--- config.mk ---
export PLATFORM = ihp-sg13g2
export DESIGN_NAME = fetch_decode_sequencer_flat
export DESIGN_NICKNAME = d
export VERILOG_FILES = /design/src/rtl/fdc_pkg.sv /design/src/rtl/fdc_if.sv /design/src/rtl/fdc_stage_hs.sv /design/src/rtl/fetch_decode_sequencer.sv /design/src/flat_wrapper.sv
export SDC_FILE = /design/constraint.sdc
export NUM_CORES = 1
export LEC_CHECK = 0
export BUFFER_PORTS_ARGS = -buffer_cell sg13g2_buf_2
export CORE_ASPECT_RATIO = 0.6
export CORE_MARGIN = 22
export CORE_UTILIZATION = 45
export DETAILED_ROUTE_END_ITERATION = 10
export PLACE_DENSITY = 0.68
export SLEW_MARGIN = 25
export SYNTH_ARGS = -nofsm -noshare
export SYNTH_HDL_FRONTEND = slang
export SYNTH_SLANG_ARGS = --single-unit
export TNS_END_PERCENT = 10
--- constraint.sdc ---
create_clock -name ap_clk -period 3.1 [get_ports ap_clk]
set_clock_uncertainty 0.15 [all_clocks]
set_input_delay 0.155 -clock ap_clk [delete_from_list [all_inputs] [get_ports ap_clk]]
set_output_delay 0.155 -clock ap_clk [all_outputs]
set_load 0.05 [all_outputs]
--- src/rtl/fdc_pkg.sv ---
// Shared types and default widths for fetch_decode_sequencer and its interface.
package fdc_pkg;

  localparam int DEF_PC_W    = 16;
  localparam int DEF_INSTR_W = 32;
  localparam int DEF_CNT_W   = 32;

  typedef enum logic [2:0] {
    IDLE,
    FETCH,
    DECODE,
    UPDATE,
    DONE
  } fdc_state_e;

  typedef enum logic [1:0] {
    NONE  = 2'd0,
    HALT  = 2'd1,
    LIMIT = 2'd2
  } fdc_halt_e;

endpackage

--- src/rtl/fdc_if.sv ---
// Top-level ap_ctrl_hs and fetch/decode sub-block signals of fetch_decode_sequencer.
// FDC_STALL_STATS_EN adds the fetch_stall/decode_stall counters.
interface fdc_if
  import fdc_pkg::*;
#(
  parameter int PC_W    = DEF_PC_W,
  parameter int INSTR_W = DEF_INSTR_W,
  parameter int CNT_W   = DEF_CNT_W
);

  logic               ap_start;
  logic               ap_done;
  logic               ap_idle;
  logic               ap_ready;
  logic [PC_W-1:0]    start_pc;

  logic               fetch_start;
  logic               fetch_ready;
  logic               fetch_done;
  logic [PC_W-1:0]    fetch_pc;
  logic [INSTR_W-1:0] fetch_instr;

  logic               decode_start;
  logic               decode_ready;
  logic               decode_done;
  logic [INSTR_W-1:0] decode_instr;
  logic [PC_W-1:0]    decode_next_pc;
  logic               decode_halt;

  logic [CNT_W-1:0]   nbi;
  logic [1:0]         halt_reason;
`ifdef FDC_STALL_STATS_EN
  logic [CNT_W-1:0]   fetch_stall;
  logic [CNT_W-1:0]   decode_stall;
`endif

  // master is the sequencer; slave is the surrounding system and sub-blocks.
  modport master (
`ifdef FDC_STALL_STATS_EN
    output fetch_stall, decode_stall,
`endif
    input  ap_start, start_pc, fetch_ready, fetch_done, fetch_instr,
    input  decode_ready, decode_done, decode_next_pc, decode_halt,
    output ap_done, ap_idle, ap_ready, fetch_start, fetch_pc,
    output decode_start, decode_instr, nbi, halt_reason
  );

  modport slave (
`ifdef FDC_STALL_STATS_EN
    input  fetch_stall, decode_stall,
`endif
    output ap_start, start_pc, fetch_ready, fetch_done, fetch_instr,
    output decode_ready, decode_done, decode_next_pc, decode_halt,
    input  ap_done, ap_idle, ap_ready, fetch_start, fetch_pc,
    input  decode_start, decode_instr, nbi, halt_reason
  );

endinterface

--- src/rtl/fdc_stage_hs.sv ---
// One ap_ctrl_hs stage: holds start until ready, reports completion on done.
module fdc_stage_hs (
  input  logic clk,
  input  logic rst_n,
  input  logic i_phase_en,
  input  logic i_ready,
  input  logic i_done,
  output logic o_start,
  output logic o_finished
);

  logic r_issued;

  // NOTE: state registers use non-blocking assignment so every flop samples pre-edge values.
  always_ff @(posedge clk or negedge rst_n) begin
    if (!rst_n)           r_issued <= 1'b0;
    else if (!i_phase_en) r_issued <= 1'b0;
    else if (i_ready)     r_issued <= 1'b1;
  end

  // A done without a prior ready still ends the phase (combined ready+done).
  assign o_start    = i_phase_en && !r_issued;
  assign o_finished = i_phase_en && i_done;

endmodule

--- src/rtl/fetch_decode_sequencer.sv ---
// Fetch -> decode -> update loop controller behind an ap_ctrl_hs interface.
// FDC_STALL_STATS_EN adds saturating fetch/decode stall-cycle counters.
module fetch_decode_sequencer
  import fdc_pkg::*;
#(
  parameter int          PC_W      = DEF_PC_W,
  parameter int          INSTR_W   = DEF_INSTR_W,
  parameter int          CNT_W     = DEF_CNT_W,
  parameter int unsigned MAX_INSTR = 0
) (
  input  logic  ap_clk,
  input  logic  ap_rst_n,
  fdc_if.master bus
);

  fdc_state_e         r_state, w_next_state;
  fdc_halt_e          r_halt_reason;
  logic [PC_W-1:0]    r_pc, r_next_pc;
  logic [INSTR_W-1:0] r_instr;
  logic               r_halt;
  logic [CNT_W-1:0]   r_nbi, w_nbi_inc;
  logic               w_accept, w_limit_hit;
  logic               w_in_fetch, w_in_decode;
  logic               w_fetch_finished, w_decode_finished;

  assign w_accept    = (r_state == IDLE) && bus.ap_start;
  assign w_in_fetch  = (r_state == FETCH);
  assign w_in_decode = (r_state == DECODE);
  assign w_nbi_inc   = (&r_nbi) ? r_nbi : r_nbi + CNT_W'(1);
  assign w_limit_hit = (MAX_INSTR != 0) && (w_nbi_inc == CNT_W'(MAX_INSTR));

  fdc_stage_hs u_fetch_hs (
    .clk        (ap_clk),
    .rst_n      (ap_rst_n),
    .i_phase_en (w_in_fetch),
    .i_ready    (bus.fetch_ready),
    .i_done     (bus.fetch_done),
    .o_start    (bus.fetch_start),
    .o_finished (w_fetch_finished)
  );

  fdc_stage_hs u_decode_hs (
    .clk        (ap_clk),
    .rst_n      (ap_rst_n),
    .i_phase_en (w_in_decode),
    .i_ready    (bus.decode_ready),
    .i_done     (bus.decode_done),
    .o_start    (bus.decode_start),
    .o_finished (w_decode_finished)
  );

  always_ff @(posedge ap_clk or negedge ap_rst_n) begin
    if (!ap_rst_n) r_state <= IDLE;
    else           r_state <= w_next_state;
  end

  // NOTE: the default at the top of a combinational block prevents latch inference.
  always_comb begin
    w_next_state = r_state;
    case (r_state)
      IDLE:    if (bus.ap_start)      w_next_state = FETCH;
      FETCH:   if (w_fetch_finished)  w_next_state = DECODE;
      DECODE:  if (w_decode_finished) w_next_state = UPDATE;
      UPDATE:  w_next_state = (r_halt || w_limit_hit) ? DONE : FETCH;
      DONE:    w_next_state = IDLE;
      default: w_next_state = IDLE;
    endcase
  end

  // NOTE: the captured data registers are reset too, since fetch_pc/decode_instr must read 0 after reset.
  always_ff @(posedge ap_clk or negedge ap_rst_n) begin
    if (!ap_rst_n) begin
      r_pc          <= '0;
      r_next_pc     <= '0;
      r_instr       <= '0;
      r_halt        <= 1'b0;
      r_nbi         <= '0;
      r_halt_reason <= NONE;
    end else begin
      case (r_state)
        IDLE: if (bus.ap_start) begin
          r_pc          <= bus.start_pc;
          r_nbi         <= '0;
          r_halt_reason <= NONE;
        end
        FETCH: if (w_fetch_finished) r_instr <= bus.fetch_instr;
        DECODE: if (w_decode_finished) begin
          r_next_pc <= bus.decode_next_pc;
          r_halt    <= bus.decode_halt;
        end
        UPDATE: begin
          r_nbi <= w_nbi_inc;
          r_pc  <= r_next_pc;
          if (r_halt)           r_halt_reason <= HALT;
          else if (w_limit_hit) r_halt_reason <= LIMIT;
        end
        default: ;
      endcase
    end
  end

`ifdef FDC_STALL_STATS_EN
  logic [CNT_W-1:0] r_fetch_stall, r_decode_stall;

  always_ff @(posedge ap_clk or negedge ap_rst_n) begin
    if (!ap_rst_n) begin
      r_fetch_stall  <= '0;
      r_decode_stall <= '0;
    end else if (w_accept) begin
      r_fetch_stall  <= '0;
      r_decode_stall <= '0;
    end else begin
      if (w_in_fetch && !bus.fetch_done && !(&r_fetch_stall))
        r_fetch_stall <= r_fetch_stall + CNT_W'(1);
      if (w_in_decode && !bus.decode_done && !(&r_decode_stall))
        r_decode_stall <= r_decode_stall + CNT_W'(1);
    end
  end

  assign bus.fetch_stall  = r_fetch_stall;
  assign bus.decode_stall = r_decode_stall;
`endif

  assign bus.ap_idle      = (r_state == IDLE);
  assign bus.ap_ready     = w_accept;
  assign bus.ap_done      = (r_state == DONE);
  assign bus.fetch_pc     = r_pc;
  assign bus.decode_instr = r_instr;
  assign bus.nbi          = r_nbi;
  assign bus.halt_reason  = r_halt_reason;

endmodule

--- src/flat_wrapper.sv ---
// flat-port wrapper written by rule: the top's interface ports become plain ports
module fetch_decode_sequencer_flat import fdc_pkg::*;
#(
  parameter int          PC_W      = DEF_PC_W,
  parameter int          INSTR_W   = DEF_INSTR_W,
  parameter int          CNT_W     = DEF_CNT_W,
  parameter int unsigned MAX_INSTR = 0
)
  (ap_clk, ap_rst_n, bus_ap_start, bus_start_pc, bus_fetch_ready, bus_fetch_done, bus_fetch_instr, bus_decode_ready, bus_decode_done, bus_decode_next_pc, bus_decode_halt, bus_ap_done, bus_ap_idle, bus_ap_ready, bus_fetch_start, bus_fetch_pc, bus_decode_start, bus_decode_instr, bus_nbi, bus_halt_reason);
  fdc_if #(.PC_W(PC_W), .INSTR_W(INSTR_W), .CNT_W(CNT_W)) bus_i ();
  input  logic ap_clk;
  input  logic ap_rst_n;
  input wire logic [$bits(bus_i.ap_start)-1:0] bus_ap_start;
  input wire logic [$bits(bus_i.start_pc)-1:0] bus_start_pc;
  input wire logic [$bits(bus_i.fetch_ready)-1:0] bus_fetch_ready;
  input wire logic [$bits(bus_i.fetch_done)-1:0] bus_fetch_done;
  input wire logic [$bits(bus_i.fetch_instr)-1:0] bus_fetch_instr;
  input wire logic [$bits(bus_i.decode_ready)-1:0] bus_decode_ready;
  input wire logic [$bits(bus_i.decode_done)-1:0] bus_decode_done;
  input wire logic [$bits(bus_i.decode_next_pc)-1:0] bus_decode_next_pc;
  input wire logic [$bits(bus_i.decode_halt)-1:0] bus_decode_halt;
  output wire logic [$bits(bus_i.ap_done)-1:0] bus_ap_done;
  output wire logic [$bits(bus_i.ap_idle)-1:0] bus_ap_idle;
  output wire logic [$bits(bus_i.ap_ready)-1:0] bus_ap_ready;
  output wire logic [$bits(bus_i.fetch_start)-1:0] bus_fetch_start;
  output wire logic [$bits(bus_i.fetch_pc)-1:0] bus_fetch_pc;
  output wire logic [$bits(bus_i.decode_start)-1:0] bus_decode_start;
  output wire logic [$bits(bus_i.decode_instr)-1:0] bus_decode_instr;
  output wire logic [$bits(bus_i.nbi)-1:0] bus_nbi;
  output wire logic [$bits(bus_i.halt_reason)-1:0] bus_halt_reason;
  assign bus_i.ap_start = bus_ap_start;
  assign bus_i.start_pc = bus_start_pc;
  assign bus_i.fetch_ready = bus_fetch_ready;
  assign bus_i.fetch_done = bus_fetch_done;
  assign bus_i.fetch_instr = bus_fetch_instr;
  assign bus_i.decode_ready = bus_decode_ready;
  assign bus_i.decode_done = bus_decode_done;
  assign bus_i.decode_next_pc = bus_decode_next_pc;
  assign bus_i.decode_halt = bus_decode_halt;
  assign bus_ap_done = bus_i.ap_done;
  assign bus_ap_idle = bus_i.ap_idle;
  assign bus_ap_ready = bus_i.ap_ready;
  assign bus_fetch_start = bus_i.fetch_start;
  assign bus_fetch_pc = bus_i.fetch_pc;
  assign bus_decode_start = bus_i.decode_start;
  assign bus_decode_instr = bus_i.decode_instr;
  assign bus_nbi = bus_i.nbi;
  assign bus_halt_reason = bus_i.halt_reason;
  fetch_decode_sequencer #(.PC_W(PC_W), .INSTR_W(INSTR_W), .CNT_W(CNT_W), .MAX_INSTR(MAX_INSTR)) u_core (.ap_clk(ap_clk), .ap_rst_n(ap_rst_n), .bus(bus_i));
endmodule
Yosys cells after proc, flatten, opt, wreduce, memory -nomap -nowiden
Cells that the tools add are included.
{ "classes": {"addsub": 1, "eq_ne": 11, "muxes": 17, "reduce_logical": 16} }
{ "op_table": {"columns": ["op", "n"], "rows": [
  ["two-way mux 32 bit", 2],
  ["one-hot mux 32 bit (2 select lines)", 1],
  ["adder 32 x 1 -> 32 bit (second input constant)", 1],
  ["one-hot mux 16 bit (2 select lines)", 1],
  ["AND reduction 32 bit", 1],
  ["two-way mux 16 bit", 1],
  ["two-way mux 3 bit", 4],
  ["one-hot mux 3 bit (4 select lines)", 1],
  ["AND reduction 3 bit", 3],
  ["inequality test 2 bit (second input constant)", 4],
  ["equality test 3 x 2 -> 1 bit (second input constant)", 2],
  ["inequality test 2 x 1 -> 1 bit (second input constant)", 3],
  ["AND reduction 2 bit", 3],
  ["logical AND 1 bit", 5],
  ["two-way mux 1 bit", 4],
  ["two-way mux 2 bit", 2],
  ["one-hot mux 2 bit (2 select lines)", 1],
  ["equality test 3 x 1 -> 1 bit (second input constant)", 1],
  ["equality test 3 bit (second input constant)", 1],
  ["zero test 3 bit", 1],
  ["zero test 1 bit", 2],
  ["nonzero test 2 bit", 1]
]} }
{ "totals": {"ff_bits": 104, "in_bits": 72, "output_inout_bits": 87, "word_cells": 54} }

Depth between registers and ports, before layout
Gate-level depths: netlist of the first run.
{ "logic_depth": {"ltp_word": 4, "mapped_depth": 8, "ltp_nobuf": 6} }

Hierarchy
Synthesis of the first run repeated with hierarchy kept, for this count alone.
{ "unflattened": {"hier_cells": 421, "hier_area_um2": 8661.6} }
{ "by_module_without_submodules": {"columns": ["module", "instances", "cells_per_inst", "area_each_um2", "seq_area_each_um2"], "rows": [
  ["fetch_decode_sequencer", 1, 411, 8498.3, 4947.9],
  ["fdc_stage_hs", 2, 5, 81.6, 49.0]
]} }

Least setup slack after synthesis of the first run
OpenSTA, ideal clock, no wires.
{ "synth_path": {"path_type": "reg2reg", "from": "register u_core.r_state[2]", "to": "register u_core.r_pc[0] (netlist: u_core.bus.fetch_pc[0])", "setup_ns": 0.119, "t_arrival_ns": 1.581, "t_required_ns": 2.831, "setup_slack_ns": 1.250, "path_stages_with_launch": 8, "path_buffers": 2, "synth_period_minus_slack_ns": 1.850, "path_cell_list": "dfrbpq_1 buf_1 nor3_1 nand2_1 inv_1 buf_1 a22oi_1 nand2_1"} }
{ "synth_between": {"elab_chain_cells": 3, "elab_cells_between_ends": 6, "classes_between": "2 x eq/ne; 1 x mux; 3 x reduce/logical"} }
{ "synth_lines": {"columns": ["item", "line_no", "text"], "rows": [
  ["from (decl)", "fetch_decode_sequencer.sv:16", "fdc_state_e r_state, w_next_state;"],
  ["from (signal assigned)", "fetch_decode_sequencer.sv:54", "else r_state <= w_next_state;"],
  ["zero test 3 bit (*)", null, null],
  ["named net bus_ap_idle", "flat_wrapper.sv:23", "output wire logic [$bits(bus_i.ap_idle)-1:0] bus_ap_idle;"],
  ["inequality test 2 bit (no line) or nonzero test 2 bit (tied branches)", null, null],
  ["AND reduction 2 bit (no line)", null, null],
  ["to (signal assigned)", "fetch_decode_sequencer.sv:82", "r_pc <= bus.start_pc;"],
  ["to (signal assigned)", "fetch_decode_sequencer.sv:93", "r_pc <= r_next_pc;"],
  ["to (decl)", "fetch_decode_sequencer.sv:18", "logic [PC_W-1:0] r_pc, r_next_pc;"]
]} }
The timed path passes the listed nets; every way through them passes the cells marked *.
A chain may end at the register's enable or synchronous reset.

Final worst setup path of the first run
{ "layout_path": {"from": "register u_core.r_nbi[0] (netlist: u_core.bus.nbi[0])", "to": "register u_core.r_nbi[14] (netlist: u_core.bus.nbi[14])"} }
{ "layout_between": {"elab_chain_cells": 3, "elab_cells_between_ends": 6, "classes_between": "1 x add/sub; 1 x eq/ne; 2 x mux; 2 x reduce/logical"} }
{ "layout_lines": {"columns": ["item", "line_no", "text"], "rows": [
  ["from (decl)", "fetch_decode_sequencer.sv:21", "logic [CNT_W-1:0] r_nbi, w_nbi_inc;"],
  ["from (signal assigned)", "fetch_decode_sequencer.sv:92", "r_nbi <= w_nbi_inc;"],
  ["adder 32 x 1 -> 32 bit or AND reduction 32 bit (tied branches)", "fetch_decode_sequencer.sv:29", "assign w_nbi_inc = (&r_nbi) ? r_nbi : r_nbi + CNT_W'(1);"],
  ["two-way mux 32 bit or inequality test 2 bit (tied branches)", null, null],
  ["one-hot mux 32 bit (2 select lines) or AND reduction 3 bit (tied branches)", null, null]
]} }
Several ways; a longest one is shown, not always the timed one. The select of a mux whose other input is x is not followed.

==> results.py, run 1 <==
metrics = {
    "synthesis": {
        "synth.top_cells.by_count": "dfrbpq_1 (103), mux2_1 (76), nand2_1 (27)",
        "synth_most_common_cell": "dfrbpq_1",
        "ys_seq_area_frac": 0.579,
        "yosysUniqueCellTypes": 29,
        "synth.area.top_cells": "dfrbpq_1 (58%), mux2_1 (16%), nand2_1 (2.3%)",
        "synthCells": 429,
        "synth-seq-cells": 103,
        "synthFlopType": "dfrbpq_1",
        "synth_area_per_cell_um2": 20.3,
        "yosys_warnings": 1,
        "yosysTopAreaCell": "dfrbpq_1",
        "syn_area_um2": 8710,
        "syn_nets": 501,
        "synth.top_cell.area_share": 0.579,
    },
    "grt": {
        "grt_pass1_vias": 4435,
        "grt_antenna_before_repair": 0,
        "grt_start_max_net_pins": 17,
        "gr-total-overflow": 0,
        "grt_pass1_wl_um": 32000,
        "grt_use_total": 0.0821,
    },
    "critical_path": {
        "rr_worst_depth": 7,
        "crit_path_end_kind": "flop",
        "crit_cells": 7,
        "path_buf_inv": 2,
        "crit_family": "simple AND/OR/NAND/NOR gates",
        "cp_common_cell": "buf_1",
        "slowest_delay_ns": 0.34,
        "reg2reg_slack_ns": 1.13,
        "critPathLaunchType": "flop",
        "reg2reg_from": "u_core.bus.nbi[0]",
        "cp.required_ns": 3.11,
        "path_cells": "and4_1, nand4_1, nor4_2, buf_1, nor2_1, buf_1, a22oi_1",
        "critical_path_class": "flop to flop",
        "crit_end": "u_core.bus.nbi[14]",
        "cp.arrival_ns": 1.98,
        "crit_fanout": 8,
        "cp_slowest_cell": "nand4_1",
        "crit_start": "u_core.bus.nbi[0]",
        "critical_path.reg2reg.endpoint": "u_core.bus.nbi[14]",
    },
    "timing": {
        "worst_slew_pin_slew_ns": 0.706,
        "fin_crit_sh": 0.635,
        "final.setup.tns_ns": 0,
        "slew_viol_final": 0,
        "hold_viol": 0,
        "fmax_ghz": 0.508,
        "drv_fanout": 1,
        "relSlewSlack": 0.718,
        "rsz0062_at_grt": "false",
        "min_period_ns": 1.97,
        "setup_violations": 0,
    },
    "floorplan": {
        "ios": 159,
        "num_rows": 28,
        "coreArea_um2": 19000,
        "tap_cells": 0,
        "die_x_um": 224,
        "dieArea_um2": 33900,
        "chipHeight_um": 152,
        "start_util": 0.458,
    },
    "clock_network": {
        "cts_resized": 0,
        "cts_root_buf": "buf_8",
        "postCtsSetupBuffers": 0,
        "clkTransAtPathRegs_ns": 0.03,
        "hold_buffers": 68,
        "cts_made_buffers": 17,
        "cts_tree": "built",
        "clock-sinks": 103,
        "htree_num_levels": 4,
        "clock_latency_ns": 0.30,
        "clock_path_buffers": 2,
    },
    "placed_design": {
        "portBuffers": 157,
        "gp_congestion": 0.591,
        "placed_area_um2": 10200,
        "dpl.hpwl_um": 15400,
    },
    "finish": {
        "n_antenna_cell": 0,
        "nets": 755,
        "fin_area_um2": 12100,
        "areaGrowthSynthToFinish_pct": 38.8,
        "drive_gt1_frac": 0.258,
    },
    "job": {
        "maxCapViolations": 0,
    },
    "outcome": {
        "violations": "fanout limit",
        "status": "finished with violations",
    },
    "min_path": {
        "hold_class": "input pin to flop",
    },
    "route": {
        "drtPass1Iterations": 4,
        "antenna_left": 0,
        "wl_per_cell_um": 30.4,
        "vias": 4028,
        "wl_metal3_um": 9830,
        "drc": 0,
        "viasPerCell": 5.84,
        "wl_metal4_um": 180,
        "drt-initial-drc-count": 167,
        "wl_metal2_um": 11000,
        "wl_um": 21000,
    },
    "power_and_ir_drop": {
        "p_leak_nw": 538,
        "power_density_nw_per_um2": 489,
        "peakVddDrop_mv": 5.01,
    },
}
-- worst min path at each step --
stage / startpoint / end / slack, ns / cells past startpoint
floorplan: ap_rst_n / u_core.bus.decode_instr[0] / 0.10 / 0
global placement: u_core.bus.fetch_pc[10] / u_core.bus.fetch_pc[10] / 0.13 / 2
detailed placement: u_core.bus.fetch_pc[12] / u_core.bus.fetch_pc[12] / 0.13 / 2
CTS: bus_decode_done / u_core.r_state[0] / 0.007 / 4
global route: bus_start_pc[15] / u_core.bus.fetch_pc[15] / 0.02 / 3
finish: bus_start_pc[15] / u_core.bus.fetch_pc[15] / 0.02 / 3
-- report_power, final --
group / internal (mW) / switching, mW
Combinational: 0.717 / 1.24
Sequential: 2.54 / 0.231
Clock: 0.781 / 0.393
Total: 4.04 / 1.87
-- state kept, by name, indices dropped and copies added, names as in the netlist --
signal,flops
u_core.u_decode_hs.r_issued,1
u_core.r_state,3
u_core.bus.decode_instr,32
u_core.bus.nbi,32
u_core.bus.fetch_pc,16
u_core.u_fetch_hs.r_issued,1
u_core.r_halt,1
u_core.r_next_pc,16
u_core.bus.halt_reason,1
-- cell type report --
class	instances	area (µm²)
inverters	23	125
tie cells	1	7.26
clock buffers	17	749
repair buffers	267	2840
clock inverters	9	49.0
fillers	897	6910
multi-input cells	270	3270
flip-flops and latches	103	5050
-- layer usage --
| layer | share of wire | vias up | track usage |
|---|---|---|---|
| Metal5 | 0.000095 | - | 0 |
| Metal4 | 0.0086 | 2 | 0 |
| Metal2 | 0.52 | 1887 | 0.197 |
| Metal1 | - | 2100 | - |
| Metal3 | 0.47 | 39 | 0.138 |
-- cell usage in the layout, fill, tap and decap left out, types with 5 or more instances in the layout --
master and n:
buf_2 157, inv_1 32, and2_1 17, buf_1 42
nor3_1 10, dlygate4sd3_1 68, nand4_1 7, a21o_1 11
and4_1 6, mux2_1 76, o21ai_1 17, dfrbpq_1 103
a22oi_1 17, nand2_1 27, a21oi_1 17, nand3_1 18
nor2_1 23, nor4_1 5, buf_16 16
-- worst min-delay path, stage by stage --
cell and delay (ns):
buf_2 0.06, mux2_1 0.09, mux2_1 0.09
-- through the flow --
| step | std cells | hold slack [ns] | total power, mW | util | setup slack [ns] |
|---|---|---|---|---|---|
| floorplan | 429 | 0.102 | 4.08 | - | 1.25 |
| global placement | 596 | 0.126 | 4.64 | 0.536 | 1.25 |
| detailed placement | 596 | 0.130 | 4.68 | 0.536 | 1.18 |
| CTS | 690 | 0.00665 | 5.92 | 0.636 | 1.15 |
| global route | 690 | 0.0161 | 6.14 | 0.636 | 1.02 |
| finish | 690 | 0.0197 | 5.91 | 0.636 | 1.13 |
-- logic make-up (layout without fill, tap and decap cells) --
group / count (synthesis) / count (layout) / share of synthesized area
DFF: 103 / 103 / 0.579
other: 1 / 1 / 0.000833
muxes: 77 / 77 / 0.163
AOI/OAI and AO/OA: 62 / 62 / 0.0726
and+or+nand+nor: 128 / 128 / 0.135
buffers and inverters: 55 / 316 / 0.0442
xor gates and xnor gates: 3 / 3 / 0.00500
Note: power is estimated with default switching activity, not from simulation.
==> inputs of run 2 (changes only) <==
--- a/config.mk
+++ b/config.mk
@@ -10,7 +10,7 @@
 export CORE_MARGIN = 22
 export CORE_UTILIZATION = 45
 export DETAILED_ROUTE_END_ITERATION = 10
-export PLACE_DENSITY = 0.68
+export PLACE_DENSITY = 0.71
 export SLEW_MARGIN = 25
 export SYNTH_ARGS = -nofsm -noshare
 export SYNTH_HDL_FRONTEND = slang
==> constraint.sdc (replaced) <==
create_clock -name ap_clk -period 1.6 [get_ports ap_clk]
set_clock_uncertainty 0.15 [all_clocks]
set_input_delay 0.08 -clock ap_clk [delete_from_list [all_inputs] [get_ports ap_clk]]
set_output_delay 0.08 -clock ap_clk [all_outputs]
set_load 0.05 [all_outputs]
==> run 2 against run 1 <==
  * The flow still finishes with violations (fanout limit)
  * Clock power is 94% higher
  * Cell count is 5.4% higher
  * Cell area is 3.0% higher
  * Flip-flop and latch count stayed put
  * Critical endpoint is now u_core.bus.nbi[30]
  * Largest cell class unchanged
  * Largest power group unchanged
  * Highest routed layer unchanged
==> results.py, run 2 (synthesized netlist as in run 1, its figures left out) <==
metrics = {
    "clock_network": {
        "clock_path_buffers": 2,
        "cts_tree": "built",
        "clock_latency_ns": 0.30,
        "htree_num_levels": 4,
        "cts_made_buffers": 17,
        "clock-sinks": 103,
        "cts_root_buf": "buf_8",
        "clkTransAtPathRegs_ns": 0.03,
    },
    "power_and_ir_drop": {
        "power_density_nw_per_um2": 934,
        "p_int_mw": 7.93,
        "p_comb_frac": 0.346,
        "switching_power_mw": 3.70,
        "p_seq_frac": 0.459,
        "switching_share": 0.318,
        "peakVddDrop_mv": 11.2,
        "clock_power_share": 0.195,
        "p_leak_nw": 524,
    },
    "finish": {
        "areaGrowthSynthToFinish_pct": 43.0,
        "drive_gt1_frac": 0.265,
        "final_common_cell": "buf_2",
        "nets": 792,
        "layout_common_cells": "buf_2 (165), dfrbpq_1 (103), mux2_1 (76)",
        "n_antenna_cell": 0,
        "fill_cells": 867,
        "layout.cells.non_filler": 727,
    },
    "critical_path": {
        "critical_path_class": "flop to flop",
        "crit_fanout": 7,
        "crit_path_end_kind": "flop",
        "critPathLaunchType": "flop",
        "cp.required_ns": 1.64,
        "reg2reg_slack_ns": 0.06,
        "cp.arrival_ns": 1.58,
    },
    "route": {
        "vias": 4214,
        "drtPass1Iterations": 4,
        "drc": 0,
        "antenna_left": 0,
        "wl_per_cell_um": 30.8,
        "drt-initial-drc-count": 266,
        "viasPerCell": 5.80,
        "wl_um": 22400,
    },
    "timing": {
        "hold_ws_ns": 0.136,
        "slew_viol_final": 0,
        "setup_violations": 0,
        "fmax_ghz": 0.648,
        "final.setup.tns_ns": 0,
        "fin_crit_sh": 0.964,
        "worst_slew_pin_slew_ns": 0.403,
        "drv_fanout": 1,
        "hold_viol": 0,
        "relSlewSlack": 0.839,
        "rsz0062_at_grt": "true",
        "min_period_ns": 1.54,
    },
    "job": {
        "maxCapViolations": 0,
    },
    "placed_design": {
        "dpl.hpwl_um": 16400,
        "gp_congestion": 0.580,
        "portBuffers": 157,
        "dp_cells": 629,
    },
    "grt": {
        "grt_use_total": 0.0868,
        "gr-total-overflow": 0,
        "grt_pass1_vias": 4665,
        "grt_start_max_net_pins": 17,
        "grt_pass1_wl_um": 33800,
        "grt_antenna_before_repair": 0,
    },
    "floorplan": {
        "coreArea_um2": 19000,
        "chipHeight_um": 152,
        "die_x_um": 224,
        "num_rows": 28,
        "start_util": 0.458,
        "ios": 159,
        "tap_cells": 0,
        "dieArea_um2": 33900,
    },
    "min_path": {
        "hold_class": "flop to flop",
    },
    "outcome": {
        "violations": "fanout limit",
        "status": "finished with violations",
    },
}
## run 2: routing by layer
layer   part of all wire  GRT usage  wire [µm]  vias up
Metal5            0.0034          0         77        -
Metal3              0.46      0.145      10400       51
Metal1                 -          -          -     2182
Metal2              0.52      0.209      11700     1978
Metal4             0.010   0.000777        231        3
## run 2: worst paths after layout
kind	start	to	depth (start not counted)
hold / removal	u_core.bus.fetch_pc[13]	u_core.bus.fetch_pc[13]	2
setup / recovery	u_core.bus.nbi[14]	u_core.bus.nbi[30]	6
setup reg to reg	u_core.bus.nbi[14]	u_core.bus.nbi[30]	6
max in group asynchronous	ap_rst_n	u_core.r_halt	4
min in group asynchronous	ap_rst_n	u_core.bus.nbi[30]	2
hold reg to reg	u_core.bus.fetch_pc[13]	u_core.bus.fetch_pc[13]	2
## run 2: repair_timing
item                                   in CTS  in global routing
setup buffers                               0                  0
resized for setup                           0                  2
endpoints found under the hold margin      73                  0
hold buffers                               72                  0
setup endpoints to repair                   0                 20
## run 2: cell type report
| cell class | instances | area [µm²] | share of cell area |
|---|---|---|---|
| Clock buffer | 17 | 749 | 0.0602 |
| Multi-Input combinational cell | 270 | 3280 | 0.263 |
| Sequential cell | 103 | 5050 | 0.405 |
| Inverter | 23 | 125 | 0.0101 |
| Timing Repair Buffer | 304 | 3200 | 0.257 |
| Clock inverter | 9 | 49.0 | 0.00393 |
| Tie cell | 1 | 7.26 | 0.000583 |
## run 2: power groups by stage
stage | clock network (mW) | logic (mW) | registers, mW
6_report | 2.27 | 4.02 | 5.34
2_1_floorplan | 0 | 1.40 | 6.51
4_1_cts | 2.29 | 4.02 | 5.32
5_1_grt | 2.39 | 4.27 | 5.42
3_3_place_gp | 0 | 3.80 | 5.30
3_5_place_dp | 0 | 3.85 | 5.35
## run 2: worst max-delay path: stages (launching register included)
cell      delay, ns
dfrbpq_1       0.22
and3_2         0.18
nand4_1        0.17
buf_1          0.17
nor4_1         0.23
mux2_1         0.21
a21o_1         0.10
## run 2: metrics by stage
stage	setup slack (ns)	util	area, µm²	power [mW]
global placement	0.136	0.551	10500	9.11
finish	0.0569	0.655	12500	11.6
global route	-0.00580	0.655	12500	12.1
CTS	0.0195	0.655	12400	11.6
floorplan	-0.107	-	8720	7.92
detailed placement	0.0877	0.551	10500	9.20
